===== config.mk =====
export PLATFORM = asap7
export DESIGN_NAME = paddle_array_ctrl
export DESIGN_NICKNAME = d
export VERILOG_FILES = /design/src/rtl/paddle_array_ctrl.sv
export SDC_FILE = /design/constraint.sdc
export NUM_CORES = 1
export LEC_CHECK = 0
export BUFFER_PORTS_ARGS = -buffer_cell BUFx2_ASAP7_75t_R
export CAP_MARGIN = 20
export CORE_ASPECT_RATIO = 1.1
export CORE_MARGIN = 1.2
export CORE_UTILIZATION = 60
export CORNER = BC
export CTS_BUF_LIST = BUFx16f_ASAP7_75t_R
export CTS_CLUSTER_DIAMETER = 20
export DETAILED_ROUTE_END_ITERATION = 7
export PLACE_DENSITY_LB_ADDON = 0.3
export SYNTH_ARGS = -nofsm -noshare
export SYNTH_HDL_FRONTEND = slang
export SYNTH_SLANG_ARGS = --single-unit

===== constraint.sdc =====
# times in ps, capacitances in fF
create_clock -name clock -period 600 [get_ports clock]
set_input_delay 60 -clock clock [delete_from_list [all_inputs] [get_ports clock]]
set_output_delay 60 -clock clock [all_outputs]
set_load 10 [all_outputs]

===== src/rtl/paddle_array_ctrl.sv =====
// Multi-channel paddle controller: each channel steps its paddle's Y position on a
// button press edge, auto-repeats while the button stays held, and clamps to [TOP, BOTTOM].
module paddle_array_ctrl #(
  parameter int NUM_PADDLES   = 2,
  parameter int X_WIDTH       = 10,
  parameter int Y_WIDTH       = 9,
  parameter int X_BASE        = 120,
  parameter int X_SPACING     = 400,
  parameter int Y_START       = 240,
  parameter int TOP           = 185,
  parameter int BOTTOM        = 305,
  parameter int STEP          = 15,
  parameter int REPEAT_DELAY  = 8,
  parameter int REPEAT_PERIOD = 4
) (
  input  logic                           clock,
  input  logic                           reset,
  input  logic                           enable,
  input  logic [2*NUM_PADDLES-1:0]       button,
  output logic [X_WIDTH*NUM_PADDLES-1:0] x_pos,
  output logic [Y_WIDTH*NUM_PADDLES-1:0] y_pos,
  output logic [NUM_PADDLES-1:0]         at_top,
  output logic [NUM_PADDLES-1:0]         at_bottom,
  output logic [NUM_PADDLES-1:0]         moved
);

  localparam int CNT_MAX = (REPEAT_DELAY > REPEAT_PERIOD) ? REPEAT_DELAY : REPEAT_PERIOD;
  localparam int CNT_W   = (CNT_MAX < 2) ? 1 : $clog2(CNT_MAX + 1);

  localparam logic [CNT_W-1:0]   CNT_ONE    = CNT_W'(1);
  localparam logic [CNT_W-1:0]   CNT_DELAY  = CNT_W'(REPEAT_DELAY);
  localparam logic [CNT_W-1:0]   CNT_PERIOD = CNT_W'(REPEAT_PERIOD);

  // Clamp arithmetic is done one bit wider than Y so y+STEP can never wrap.
  localparam logic [Y_WIDTH:0]   STEP_W     = (Y_WIDTH+1)'(STEP);
  localparam logic [Y_WIDTH:0]   TOP_W      = (Y_WIDTH+1)'(TOP);
  localparam logic [Y_WIDTH:0]   BOTTOM_W   = (Y_WIDTH+1)'(BOTTOM);
  localparam logic [Y_WIDTH-1:0] TOP_Y      = Y_WIDTH'(TOP);
  localparam logic [Y_WIDTH-1:0] BOTTOM_Y   = Y_WIDTH'(BOTTOM);
  localparam logic [Y_WIDTH-1:0] START_Y    = Y_WIDTH'(Y_START);

  typedef enum logic [1:0] {
    IDLE    = 2'd0,
    HOLD_DN = 2'd1,
    HOLD_UP = 2'd2
  } state_t;

  logic [2*NUM_PADDLES-1:0] button_prev;

  // Released buttons read high, so resetting to ones makes a button held through
  // reset release look like a fresh press.
  always_ff @(posedge clock or posedge reset) begin
    if (reset) begin
      button_prev <= '1;
    end else if (enable) begin
      // NOTE: sequential state always uses non-blocking assignments so every
      // register samples the pre-edge values of its neighbours.
      button_prev <= button;
    end
  end

  for (genvar i = 0; i < NUM_PADDLES; i++) begin : g_ch
    state_t             state, state_nxt;
    logic [Y_WIDTH-1:0] y, y_nxt;
    logic [CNT_W-1:0]   cnt, cnt_nxt;
    logic               moved_q;

    logic               dn, up, dn_edge, up_edge;
    logic [Y_WIDTH:0]   y_ext, y_plus, y_minus;
    logic [Y_WIDTH-1:0] y_step_dn, y_step_up;

    assign dn      = ~button[2*i];
    assign up      = ~button[2*i+1];
    assign dn_edge = dn & ~up & button_prev[2*i];
    assign up_edge = up & ~dn & button_prev[2*i+1];

    assign y_ext     = {1'b0, y};
    assign y_plus    = y_ext + STEP_W;
    assign y_minus   = y_ext - STEP_W;
    assign y_step_dn = (y_plus > BOTTOM_W)        ? BOTTOM_Y : y_plus[Y_WIDTH-1:0];
    assign y_step_up = (y_ext < (TOP_W + STEP_W)) ? TOP_Y    : y_minus[Y_WIDTH-1:0];

    always_comb begin
      // NOTE: every output of this block gets a default first, so no path can
      // leave a value unassigned and infer a latch.
      state_nxt = state;
      y_nxt     = y;
      cnt_nxt   = cnt;
      if (enable) begin
        case (state)
          IDLE: begin
            if (dn_edge) begin
              y_nxt     = y_step_dn;
              state_nxt = HOLD_DN;
              cnt_nxt   = CNT_DELAY;
            end else if (up_edge) begin
              y_nxt     = y_step_up;
              state_nxt = HOLD_UP;
              cnt_nxt   = CNT_DELAY;
            end
          end
          HOLD_DN: begin
            if (dn && !up) begin
              if (REPEAT_DELAY != 0) begin
                if (cnt > CNT_ONE) begin
                  cnt_nxt = cnt - CNT_ONE;
                end else begin
                  y_nxt   = y_step_dn;
                  cnt_nxt = CNT_PERIOD;
                end
              end
            end else begin
              state_nxt = IDLE;
            end
          end
          HOLD_UP: begin
            if (up && !dn) begin
              if (REPEAT_DELAY != 0) begin
                if (cnt > CNT_ONE) begin
                  cnt_nxt = cnt - CNT_ONE;
                end else begin
                  y_nxt   = y_step_up;
                  cnt_nxt = CNT_PERIOD;
                end
              end
            end else begin
              state_nxt = IDLE;
            end
          end
          default: state_nxt = IDLE;
        endcase
      end
    end

    always_ff @(posedge clock or posedge reset) begin
      if (reset) begin
        state   <= IDLE;
        y       <= START_Y;
        cnt     <= '0;
        moved_q <= 1'b0;
      end else begin
        state   <= state_nxt;
        y       <= y_nxt;
        cnt     <= cnt_nxt;
        moved_q <= enable && (y_nxt != y);
      end
    end

    assign x_pos[i*X_WIDTH +: X_WIDTH] = X_WIDTH'(X_BASE + i*X_SPACING);
    assign y_pos[i*Y_WIDTH +: Y_WIDTH] = y;
    assign at_top[i]                   = (y == TOP_Y);
    assign at_bottom[i]                = (y == BOTTOM_Y);
    assign moved[i]                    = moved_q;
  end

endmodule


==> results.sh, run 1 <==
export IMPL_status="completed"
export IMPL_start_kind="flop"
export IMPL_synth_distinct_cells=34
export IMPL_cts_hold_buf=0
export IMPL_ir_drop_uv=3460
export IMPL_final_min_clock_period_ps=329
export IMPL_die_area_sq_um=139
export IMPL_grt_pass1_wl_microns=1840
export IMPL_setup_viol=0
export IMPL_cp_data_arrival_time_ps=355
export IMPL_utilization_pct=68.0
export IMPL_grt_max_degree=37
export IMPL_fin_crit_sh_pct=54.8
export IMPL_required_ps=627
export IMPL_area_delta_synth_final_pct=7.94
export IMPL_globalRoute_totalOverflow=0
export IMPL_endpoint_kind="flop"
export IMPL_cts_root_buf="BUFx16f"
export IMPL_diodes=0
export IMPL_clockBufferDepth=2
export IMPL_drcViolationCount=0
export IMPL_cts_buffers=5
export IMPL_die_w_microns=11.4
export IMPL_grt_pass1_vias=3924
export IMPL_drive_above_1_share_pct=26.7
export IMPL_post_dp_hpwl_microns=839
export IMPL_pre_cts_ws_ps=276
export IMPL_clock_sinks=36
export IMPL_drt_initial_drc_count=152
export IMPL_wl_microns=1130
export IMPL_n_fill_cell=495
export IMPL_drv_cap=0
export IMPL_rsz0062_at_grt="false"
export IMPL_vias=4349
export IMPL_hold_class="primary input to flop"
export IMPL_wl_m2_microns=392
export IMPL_cts_setup_buffers=0
export IMPL_final_cells=565
export IMPL_tns_ps=0
export IMPL_fin_ws_ps=271
export IMPL_avgSynthCellArea_sq_um=0.116
export IMPL_port_buffers=30
export IMPL_clock_latency_ps=32
export IMPL_rows=35
export IMPL_final_nets=502
export IMPL_syn_inst=456
export IMPL_cts_resized_gates=0
export IMPL_start_util_pct=63.0
export IMPL_io_pins=51
export IMPL_htree_levels=2
export IMPL_grt_usage_pct=9.92
export IMPL_max_clock_freq_ghz=3.04
export IMPL_worst_slew_pin_slew_ps=92.9
export IMPL_cts_tree="done"
export IMPL_dp_cells=558
export IMPL_synth_cell_area_sq_um=53.1
export IMPL_wire_per_inst_microns=2.00
export IMPL_hold_viol_final=0
export IMPL_skew_ps=1.88
export IMPL_die_h_microns=12.3
export IMPL_coreArea_sq_um=84.2
export IMPL_criticalPathCategory="flop to flop"
export IMPL_slew_violations=0
export IMPL_dr_wl_m4_microns=150
export IMPL_ant_nets=0
export IMPL_clk_pin_slew_ps=8
export IMPL_p_leak_uw=0.0309
export IMPL_ys_seq_elements=36
export IMPL_dr_wl_m3_microns=559
export IMPL_yosysSeqAreaShare_pct=25.7
export IMPL_firstDrtPassIters=4
export IMPL_post_drt_via_cell_ratio=7.70
export IMPL_cp_max_fo=16
export IMPL_p_per_area_nw_per_um2=15000
export IMPL_relSlewSlack_pct=71.0
export IMPL_gp_congestion=0.648
export IMPL_ys_warn_count=1
## Yosys cell counts
| master | n | area (sq um) |
|---|---|---|
| OA211x2 | 13 | 1.52 |
| TIEHIx1 | 1 | 0.0437 |
| OR5x1 | 4 | 0.467 |
| OR2x2 | 10 | 0.875 |
| INVx1 | 48 | 2.10 |
| AOI21x1 | 16 | 1.87 |
| AO22x1 | 3 | 0.394 |
| BUFx3 | 1 | 0.0875 |
| NAND2x1 | 28 | 2.45 |
| TIELOx1 | 1 | 0.0437 |
| BUFx4f | 1 | 0.117 |
| OR3x1 | 16 | 1.40 |
| AND5x1 | 4 | 0.467 |
| BUFx2 | 47 | 3.43 |
| AOI22x1 | 5 | 0.729 |
| OR4x1 | 5 | 0.510 |
| OA22x2 | 3 | 0.437 |
| AO221x1 | 15 | 2.19 |
| NOR2x1 | 9 | 0.787 |
| AND4x1 | 11 | 1.12 |
| BUFx6f | 3 | 0.437 |
| OAI21x1 | 14 | 1.63 |
| NAND3x1 | 4 | 0.642 |
| NOR3x1 | 3 | 0.481 |
| BUFx5 | 1 | 0.117 |
| AND2x2 | 30 | 2.62 |
| DFFASRHQNx1 | 36 | 13.6 |
| AOI221x1 | 2 | 0.408 |
| OAI22x1 | 1 | 0.146 |
| AO21x1 | 42 | 3.67 |
| XNOR2x2 | 7 | 1.12 |
| OA21x2 | 31 | 3.16 |
| AND3x1 | 29 | 2.54 |
| AO32x1 | 12 | 1.40 |
## per-layer routing
layer | track usage [%] | share of wire (%)
M4 | 2.34 | 13
M2 | 23.7 | 35
M5 | 2.01 | 2.3
M3 | 20.1 | 50
M6 | 0 | 0
M7 | 0 | 0
## cell type report
class                           count  area (sq um)  area share, %
Timing Repair Buffer               31          2.27           3.97
Tap cell                           70          2.04           3.56
Tie cell                           56          2.45           4.28
Inverter                           48          2.10           3.67
Clock inverter                      2         0.117          0.204
Sequential cell                    36          13.6           23.8
Clock buffer                        5          1.60           2.80
Multi-Input combinational cell    317          33.0           57.7
## path summary, 6_finish.rpt
path | slack [ps] | cells past startpoint | start | to
min reg2reg | 47 | 1 | g_ch[1].cnt[0]$_DFFE_PP0P_ | g_ch[1].cnt[0]$_DFFE_PP0P_
max | 271 | 8 | g_ch[1].y[0]$_DFF_PP0_ | g_ch[1].moved_q$_DFF_PP0_
max reg2reg | 271 | 8 | g_ch[1].y[0]$_DFF_PP0_ | g_ch[1].moved_q$_DFF_PP0_
min | 46 | 2 | button[2] | g_ch[1].state[1]$_DFFE_PP0P_
max in group asynchronous | 496 | 3 | reset | g_ch[0].y[7]$_DFF_PP1_
min in group asynchronous | 58 | 3 | reset | g_ch[1].cnt[3]$_DFFE_PP0P_
## critical path, stage by stage (launching register included)
cell	delay, ps
DFFASRHQNx1	78
OA211x2	35
AO221x1	35
OA211x2	48
AO32x1	27
AO221x1	22
AO221x1	21
OR5x1	28
OR4x1	27
## state kept, by name (all words and copies together) (netlist names)
name          cells
g_ch.y           18
g_ch.cnt          8
button_prev       4
g_ch.state        4
g_ch.moved_q      2
## where the power goes
| part | switching (uW) | leakage, uW | internal (uW) |
|---|---|---|---|
| Clock | 40.1 | 0.00170 | 76.8 |
| Sequential | 89.9 | 0.00416 | 138 |
| Combinational | 298 | 0.0250 | 217 |
| Total | 428 | 0.0309 | 432 |
## layout by cell type, fill, tap and decap left out, types with 15 or more instances in the layout
master	instances
AND2x2	30
AND3x1	29
AO21x1	42
AO221x1	15
AOI21x1	16
BUFx2	30
DFFASRHQNx1	36
INVx1	48
NAND2x1	28
OA21x2	31
OR3x1	16
TIEHIx1	42
## per-stage QoR
stage	power, uW	area (sq um)	hold WS [ps]
after detailed placement	739	55.5	46.5
after global routing	885	57.3	45.8
after CTS	857	57.3	44.8
final	860	57.3	46.3
after global placement	733	55.5	45.0
after floorplan	703	55.4	43.0
## cell families after synthesis
| group | share of synthesized area [%] |
|---|---|
| flip-flops | 25.7 |
| other | 0.165 |
| buffers and inverters | 11.8 |
| XOR/XNOR | 2.12 |
| AO/OA/AOI/OAI | 33.1 |
| AND/OR/NAND/NOR | 27.1 |
Note: power is estimated with default switching activity, not from simulation.
==> run 2: changes to the inputs <==
--- a/config.mk
+++ b/config.mk
@@ -5,11 +5,12 @@
 export SDC_FILE = /design/constraint.sdc
 export NUM_CORES = 1
 export LEC_CHECK = 0
+export ABC_AREA = 1
 export BUFFER_PORTS_ARGS = -buffer_cell BUFx2_ASAP7_75t_R
 export CAP_MARGIN = 20
 export CORE_ASPECT_RATIO = 1.1
 export CORE_MARGIN = 1.2
-export CORE_UTILIZATION = 60
+export CORE_UTILIZATION = 54
 export CORNER = BC
 export CTS_BUF_LIST = BUFx16f_ASAP7_75t_R
 export CTS_CLUSTER_DIAMETER = 20
==> constraint.sdc (replaced) <==
# times in ps, capacitances in fF
create_clock -name clock -period 292 [get_ports clock]
set_input_delay 29.2 -clock clock [delete_from_list [all_inputs] [get_ports clock]]
set_output_delay 29.2 -clock clock [all_outputs]
set_load 10 [all_outputs]
==> run 2 against run 1 <==
Register-to-register slack worse by 260 ps. Largest cell class unchanged. Die area up 19%. Critical path depth up 5. Clock skew up 0.21 ps. First-iteration DRC count down 55%. Setup slack worse by 260 ps. Sequential power up 79%. Fmax up 19%. Worst hold slack worse by 34 ps. Final area up 15%. Wire length up 2.0%. Highest routed layer unchanged. Critical endpoint unchanged. Core utilization down 6.4 points.
==> results.sh, run 2 <==
export IMPL_cts_root_buf="BUFx16f"
export IMPL_io_pins=51
export IMPL_hold_depth=2
export IMPL_ys_seq_elements=36
export IMPL_setup_viol=0
export IMPL_skew_ps=2.09
export IMPL_drt_initial_drc_count=68
export IMPL_relSlewSlack_pct=56.7
export IMPL_firstDrtPassIters=3
export IMPL_drive_above_1_share_pct=25.1
export IMPL_cts_resized_gates=0
export IMPL_port_buffers=30
export IMPL_synth_top_area_share_pct=23.0
export IMPL_drcViolationCount=0
export IMPL_criticalPathCategory="flop to flop"
export IMPL_start_kind="flop"
export IMPL_ys_warn_count=1
export IMPL_die_w_microns=12.4
export IMPL_coreArea_sq_um=107
export IMPL_clock_latency_ps=32
export IMPL_final_min_clock_period_ps=276
export IMPL_max_clock_freq_ghz=3.62
export IMPL_utilization_pct=61.6
export IMPL_p_leak_uw=0.0361
export IMPL_clk_pin_slew_ps=10
export IMPL_synthArstFlopShare_pct=100
export IMPL_p_comb_share_pct=71.5
export IMPL_area_delta_synth_final_pct=11.6
export IMPL_hold_class="primary input to flop"
export IMPL_top_register="g_ch.y"
export IMPL_fin_crit_sh_pct=94.6
export IMPL_synth_commonest_cells="INVx1 (69), NOR2x1 (68), NAND2x1 (67)"
export IMPL_cp_data_arrival_time_ps=295
export IMPL_wire_per_inst_microns=1.72
export IMPL_die_h_microns=13.4
export IMPL_power_switching_uw=1240
export IMPL_slew_violations=0
export IMPL_swShare_pct=54.2
export IMPL_hold_viol_final=0
export IMPL_cp_max_fo=7
export IMPL_p_clk_share_pct=10.6
export IMPL_syn_inst=519
export IMPL_avgSynthCellArea_sq_um=0.114
export IMPL_final_cells=670
export IMPL_clock_sinks=36
export IMPL_whs_ps=12.0
export IMPL_grt_max_degree=19
export IMPL_synthFlopType="DFFASRHQNx1"
export IMPL_globalRoute_totalOverflow=0
export IMPL_p_per_area_nw_per_um2=34600
export IMPL_die_area_sq_um=166
export IMPL_largestRegisters="g_ch.y: 18 flops, g_ch.cnt: 8 flops"
export IMPL_largest_reg_flops=18
export IMPL_ant_nets=0
export IMPL_htree_levels=2
export IMPL_synth_area_leaders="DFFASRHQNx1 (23%), NOR2x1 (10%), NAND2x1 (9.9%)"
export IMPL_synth_cell_area_sq_um=59.3
export IMPL_grt_pass1_vias=4082
export IMPL_cts_hold_buf=0
export IMPL_status="completed"
export IMPL_drv_cap=0
export IMPL_rows=40
export IMPL_cts_buffers=5
export IMPL_worst_slew_pin_slew_ps=139
export IMPL_cts_setup_buffers=0
export IMPL_synth_distinct_cells=41
export IMPL_p_int_uw=1050
export IMPL_wl_microns=1150
export IMPL_diodes=0
export IMPL_tns_ps=0
export IMPL_gp_congestion=0.615
export IMPL_ir_drop_uv=11700
export IMPL_synth_top_cell_by_area="DFFASRHQNx1"
export IMPL_cts_tree="done"
export IMPL_final_common_cell="INVx1"
export IMPL_grt_usage_pct=8.79
export IMPL_synth_most_common_cell="INVx1"
export IMPL_start_util_pct=55.2
export IMPL_rsz0062_at_grt="false"
export IMPL_r2r_cells=13
export IMPL_final_nets=597
export IMPL_yosysSeqAreaShare_pct=23.0
export IMPL_vias=4310
export IMPL_dp_cells=663
export IMPL_post_drt_via_cell_ratio=6.43
export IMPL_post_dp_hpwl_microns=954
export IMPL_required_ps=310
export IMPL_clockBufferDepth=2
export IMPL_p_seq_share_pct=17.8
export IMPL_final_cell_mix="INVx1 (69), NOR2x1 (68), NAND2x1 (67)"
export IMPL_endpoint_kind="flop"
export IMPL_grt_pass1_wl_microns=1920
run 2: changes by cell type after synthesis, moves of 12 or more:
cell / previous run / this run
AO221x1: 15 / 1
INVx1: 48 / 69
NOR2x1: 9 / 68
AO32x1: 12 / 0
AOI21x1: 16 / 46
OR3x1: 16 / 1
AND3x1: 29 / 11
OA21x2: 31 / 15
BUFx2: 47 / 28
OAI21x1: 14 / 30
NAND2x1: 28 / 67
XOR2x2: 0 / 14
AO21x1: 42 / 27
run 2: critical path: stages (launching register included):
cell         delay [ps]
DFFASRHQNx1          64
NAND2x2              29
NOR2x2               19
NOR2x2               11
OAI21x1              12
NAND3x2              21
AOI21x1              21
AOI21x1              23
NAND2x1              10
NAND2x1              10
NOR2x1               11
NAND2x1              10
NOR2x1                9
NAND2x1               8
run 2: logic make-up after synthesis:
| kind of cell | synth area share (%) |
|---|---|
| other cells | 0.148 |
| flops | 23.0 |
| xor+xnor | 4.92 |
| buf+inv | 12.4 |
| simple gates | 34.2 |
| compound gates | 25.4 |
run 2: worst paths after layout:
kind                       slack (ps)                           end                  startpoint
min                                12    button_prev[0]$_DFFE_PP1P_                   button[0]
max reg2reg                        16     g_ch[1].moved_q$_DFF_PP0_      g_ch[1].y[1]$_DFF_PP0_
min in group asynchronous          27  g_ch[0].state[1]$_DFFE_PP0P_                       reset
min reg2reg                        50    button_prev[1]$_DFFE_PP1P_  button_prev[1]$_DFFE_PP1P_
max in group asynchronous         190        g_ch[1].y[6]$_DFF_PP1_                       reset
max                                16     g_ch[1].moved_q$_DFF_PP0_      g_ch[1].y[1]$_DFF_PP0_
run 2: metal layers:
layer,track usage [%],wire length (microns),share of wire (%)
M7,0,0,0
M6,0,0,0
M5,2.09,35,3.0
M4,1.65,86,7.5
M3,19.4,627,54
M2,19.2,402,35
run 2: cell type report:
cell class / count / area (sq um)
inverters: 83 / 3.98
well taps: 80 / 2.33
fillers: 607 / 41.2
flip-flops and latches: 36 / 13.6
repair buffers: 48 / 3.76
multi-input cells: 360 / 38.2
clock buffers: 5 / 1.60
tie cells: 56 / 2.45
clock inverters: 2 / 0.146
run 2: metrics by stage:
step           instance area, sq um  total power, uW  setup slack, ps
5_1_grt                        66.1             2370             2.32
3_5_place_dp                   64.4             2040             19.1
2_1_floorplan                  61.6             1900             21.6
3_3_place_gp                   64.4             2030             23.7
6_report                       66.1             2290             15.9
4_1_cts                        66.1             2290             17.6
run 2: power groups by stage:
stage	logic (uW)	clock network (uW)	registers, uW
after global routing	1700	250	416
after CTS	1630	245	408
after detailed placement	1630	0	411
after global placement	1620	0	409
final	1630	243	408
after floorplan	1540	0	352
==> run 3: changes to the inputs <==
--- a/config.mk
+++ b/config.mk
@@ -5,10 +5,9 @@
 export SDC_FILE = /design/constraint.sdc
 export NUM_CORES = 1
 export LEC_CHECK = 0
-export ABC_AREA = 1
 export BUFFER_PORTS_ARGS = -buffer_cell BUFx2_ASAP7_75t_R
 export CAP_MARGIN = 20
-export CORE_ASPECT_RATIO = 1.1
+export CORE_ASPECT_RATIO = 1.4
 export CORE_MARGIN = 1.2
 export CORE_UTILIZATION = 54
 export CORNER = BC
==> run 3 against run 2 <==
Count of clock-buffer cells in the layout unchanged. Clock skew is 0.19 ps lower. Sequential cell count did not move. Global-route usage rose by 1.2 points. Largest cell class unchanged.
==> results.sh, run 3 (same netlist as run 1, synthesis figures left out) <==
export IMPL_criticalPathCategory="flop to flop"
export IMPL_cts_tree="done"
export IMPL_post_dp_hpwl_microns=968
export IMPL_p_per_area_nw_per_um2=30900
export IMPL_io_pins=51
export IMPL_grt_max_degree=24
export IMPL_clock_latency_ps=32
export IMPL_r2r_cells=9
export IMPL_port_buffers=30
export IMPL_cts_resized_gates=0
export IMPL_largestRegisters="g_ch.y: 18 flops, g_ch.cnt: 8 flops"
export IMPL_gp_congestion=0.630
export IMPL_setup_viol=0
export IMPL_largest_reg_flops=18
export IMPL_grt_usage_pct=10.0
export IMPL_grt_pass1_vias=4142
export IMPL_power_total_uw=1850
export IMPL_cts_buffers=5
export IMPL_hold_class="primary input to flop"
export IMPL_crit_start="g_ch[0].y[6]$_DFF_PP1_"
export IMPL_globalRoute_totalOverflow=0
export IMPL_rsz0062_at_grt="false"
export IMPL_start_util_pct=56.3
export IMPL_cts_setup_buffers=0
export IMPL_required_ps=319
export IMPL_coreArea_sq_um=94.3
export IMPL_cts_root_buf="BUFx16f"
export IMPL_cp_data_arrival_time_ps=302
export IMPL_slew_violations=0
export IMPL_multi_input_area_sq_um=33.0
export IMPL_ant_nets=0
export IMPL_top_register="g_ch.y"
export IMPL_path_cells="OA211x2 -> AO221x1 -> OA211x2 -> BUFx3 -> AND3x1 -> OA21x2 -> OA211x2 -> AO21x1 -> OR5x1"
export IMPL_die_w_microns=10.8
export IMPL_critical_path_top_delay_family="compound AO/OA/AOI/OAI gates"
export IMPL_area_delta_synth_final_pct=13.1
export IMPL_r2r_end="g_ch[0].moved_q$_DFF_PP0_"
export IMPL_slowest_stage="DFFASRHQNx1"
export IMPL_clockBufferDepth=2
export IMPL_start_kind="flop"
export IMPL_relSlewSlack_pct=65.9
export IMPL_final_cell_mix="INVx1 (48), AO21x1 (42), TIEHIx1 (42)"
export IMPL_slowest_delay_ps=51
export IMPL_grt_pass1_wl_microns=1970
export IMPL_endpoint_kind="flop"
export IMPL_post_drt_via_cell_ratio=7.56
export IMPL_path_buf_inv=1
export IMPL_final_nets=527
export IMPL_clk_pin_slew_ps=8
export IMPL_whs_ps=16.0
export IMPL_tns_ps=0
export IMPL_final_common_cell="INVx1"
export IMPL_wire_per_inst_microns=2.05
export IMPL_wl_microns=1240
export IMPL_register_area_sq_um=13.6
export IMPL_drv_cap=0
export IMPL_htree_levels=2
export IMPL_die_h_microns=14.1
export IMPL_cts_hold_buf=0
export IMPL_crit_cells=9
export IMPL_die_area_sq_um=152
export IMPL_skew_ps=1.90
export IMPL_cp_max_fo=6
export IMPL_vias=4573
export IMPL_diodes=0
export IMPL_reg2reg_slack_ps=17
export IMPL_reg2reg_from="g_ch[0].y[6]$_DFF_PP1_"
export IMPL_rows=42
export IMPL_hold_viol_final=0
export IMPL_status="completed"
export IMPL_drive_above_1_share_pct=30.3
export IMPL_setup_worst_path_end="g_ch[0].moved_q$_DFF_PP0_"
export IMPL_worst_slew_pin_slew_ps=109
export IMPL_cp_common_cell="OA211x2"
export IMPL_fin_ws_ps=16.7
export IMPL_fin_crit_sh_pct=94.3
export IMPL_p_leak_uw=0.0332
export IMPL_drcViolationCount=0
export IMPL_firstDrtPassIters=4
export IMPL_ir_drop_uv=7510
export IMPL_drt_initial_drc_count=174
export IMPL_clock_sinks=36
export IMPL_max_clock_freq_ghz=3.63
export IMPL_pre_cts_ws_ps=21.7
export IMPL_n_fill_cell=564
export IMPL_final_min_clock_period_ps=275
run 3: cell types whose count changed in the layout (fill, tap and decap cells not counted), moves of 18 or more:
cell and delta:
INVx1 -21, AND3x1 +18, NOR2x1 -59, AOI21x1 -30
NAND2x1 -39
run 3: where the power goes:
| part | total [uW] | internal (uW) | switching (uW) |
|---|---|---|---|
| combinational | 1210 | 498 | 717 |
| clock | 247 | 160 | 86.3 |
| sequential | 391 | 284 | 107 |
| total | 1850 | 942 | 910 |
run 3: worst min-delay path by stage:
stage | startpoint | end | slack [ps] | cells after the start
finish | button[2] | g_ch[1].state[1]$_DFFE_PP0P_ | 16 | 2
global route | button[2] | g_ch[1].state[1]$_DFFE_PP0P_ | 15 | 2
CTS | button[2] | g_ch[1].state[1]$_DFFE_PP0P_ | 14 | 2
detailed placement | g_ch[1].y[4]$_DFF_PP1_ | g_ch[1].y[4]$_DFF_PP1_ | 45 | 1
global placement | g_ch[1].y[4]$_DFF_PP1_ | g_ch[1].y[4]$_DFF_PP1_ | 44 | 1
floorplan | button[2] | g_ch[1].state[1]$_DFFE_PP0P_ | 31 | 1
run 3: layer usage:
layer | GRT usage (%) | wire [microns] | vias to the layer above
M1 | - | - | 1684
M2 | 18.9 | 365 | 2499
M3 | 24.4 | 719 | 345
M4 | 1.82 | 114 | 45
M5 | 2.61 | 38 | 0
M6 | 0 | 0 | 0
M7 | 0 | 0 | -
run 3: area by class of cell:
type	instances	area share (%)
multi-input cells	317	55.0
flip-flops and latches	36	22.7
repair buffers	56	7.53
well taps	84	4.08
tie cells	56	4.08
inverters	48	3.50
clock buffers	5	2.67
clock inverters	3	0.364
run 3: metrics by stage:
stage               area [sq um]  cells  utilization (%)
floorplan                   55.4    510                -
global placement            58.2    597             61.7
detailed placement          58.2    597             61.7
CTS                         60.0    605             63.7
global route                60.0    605             63.7
finish                      60.0    605             63.7
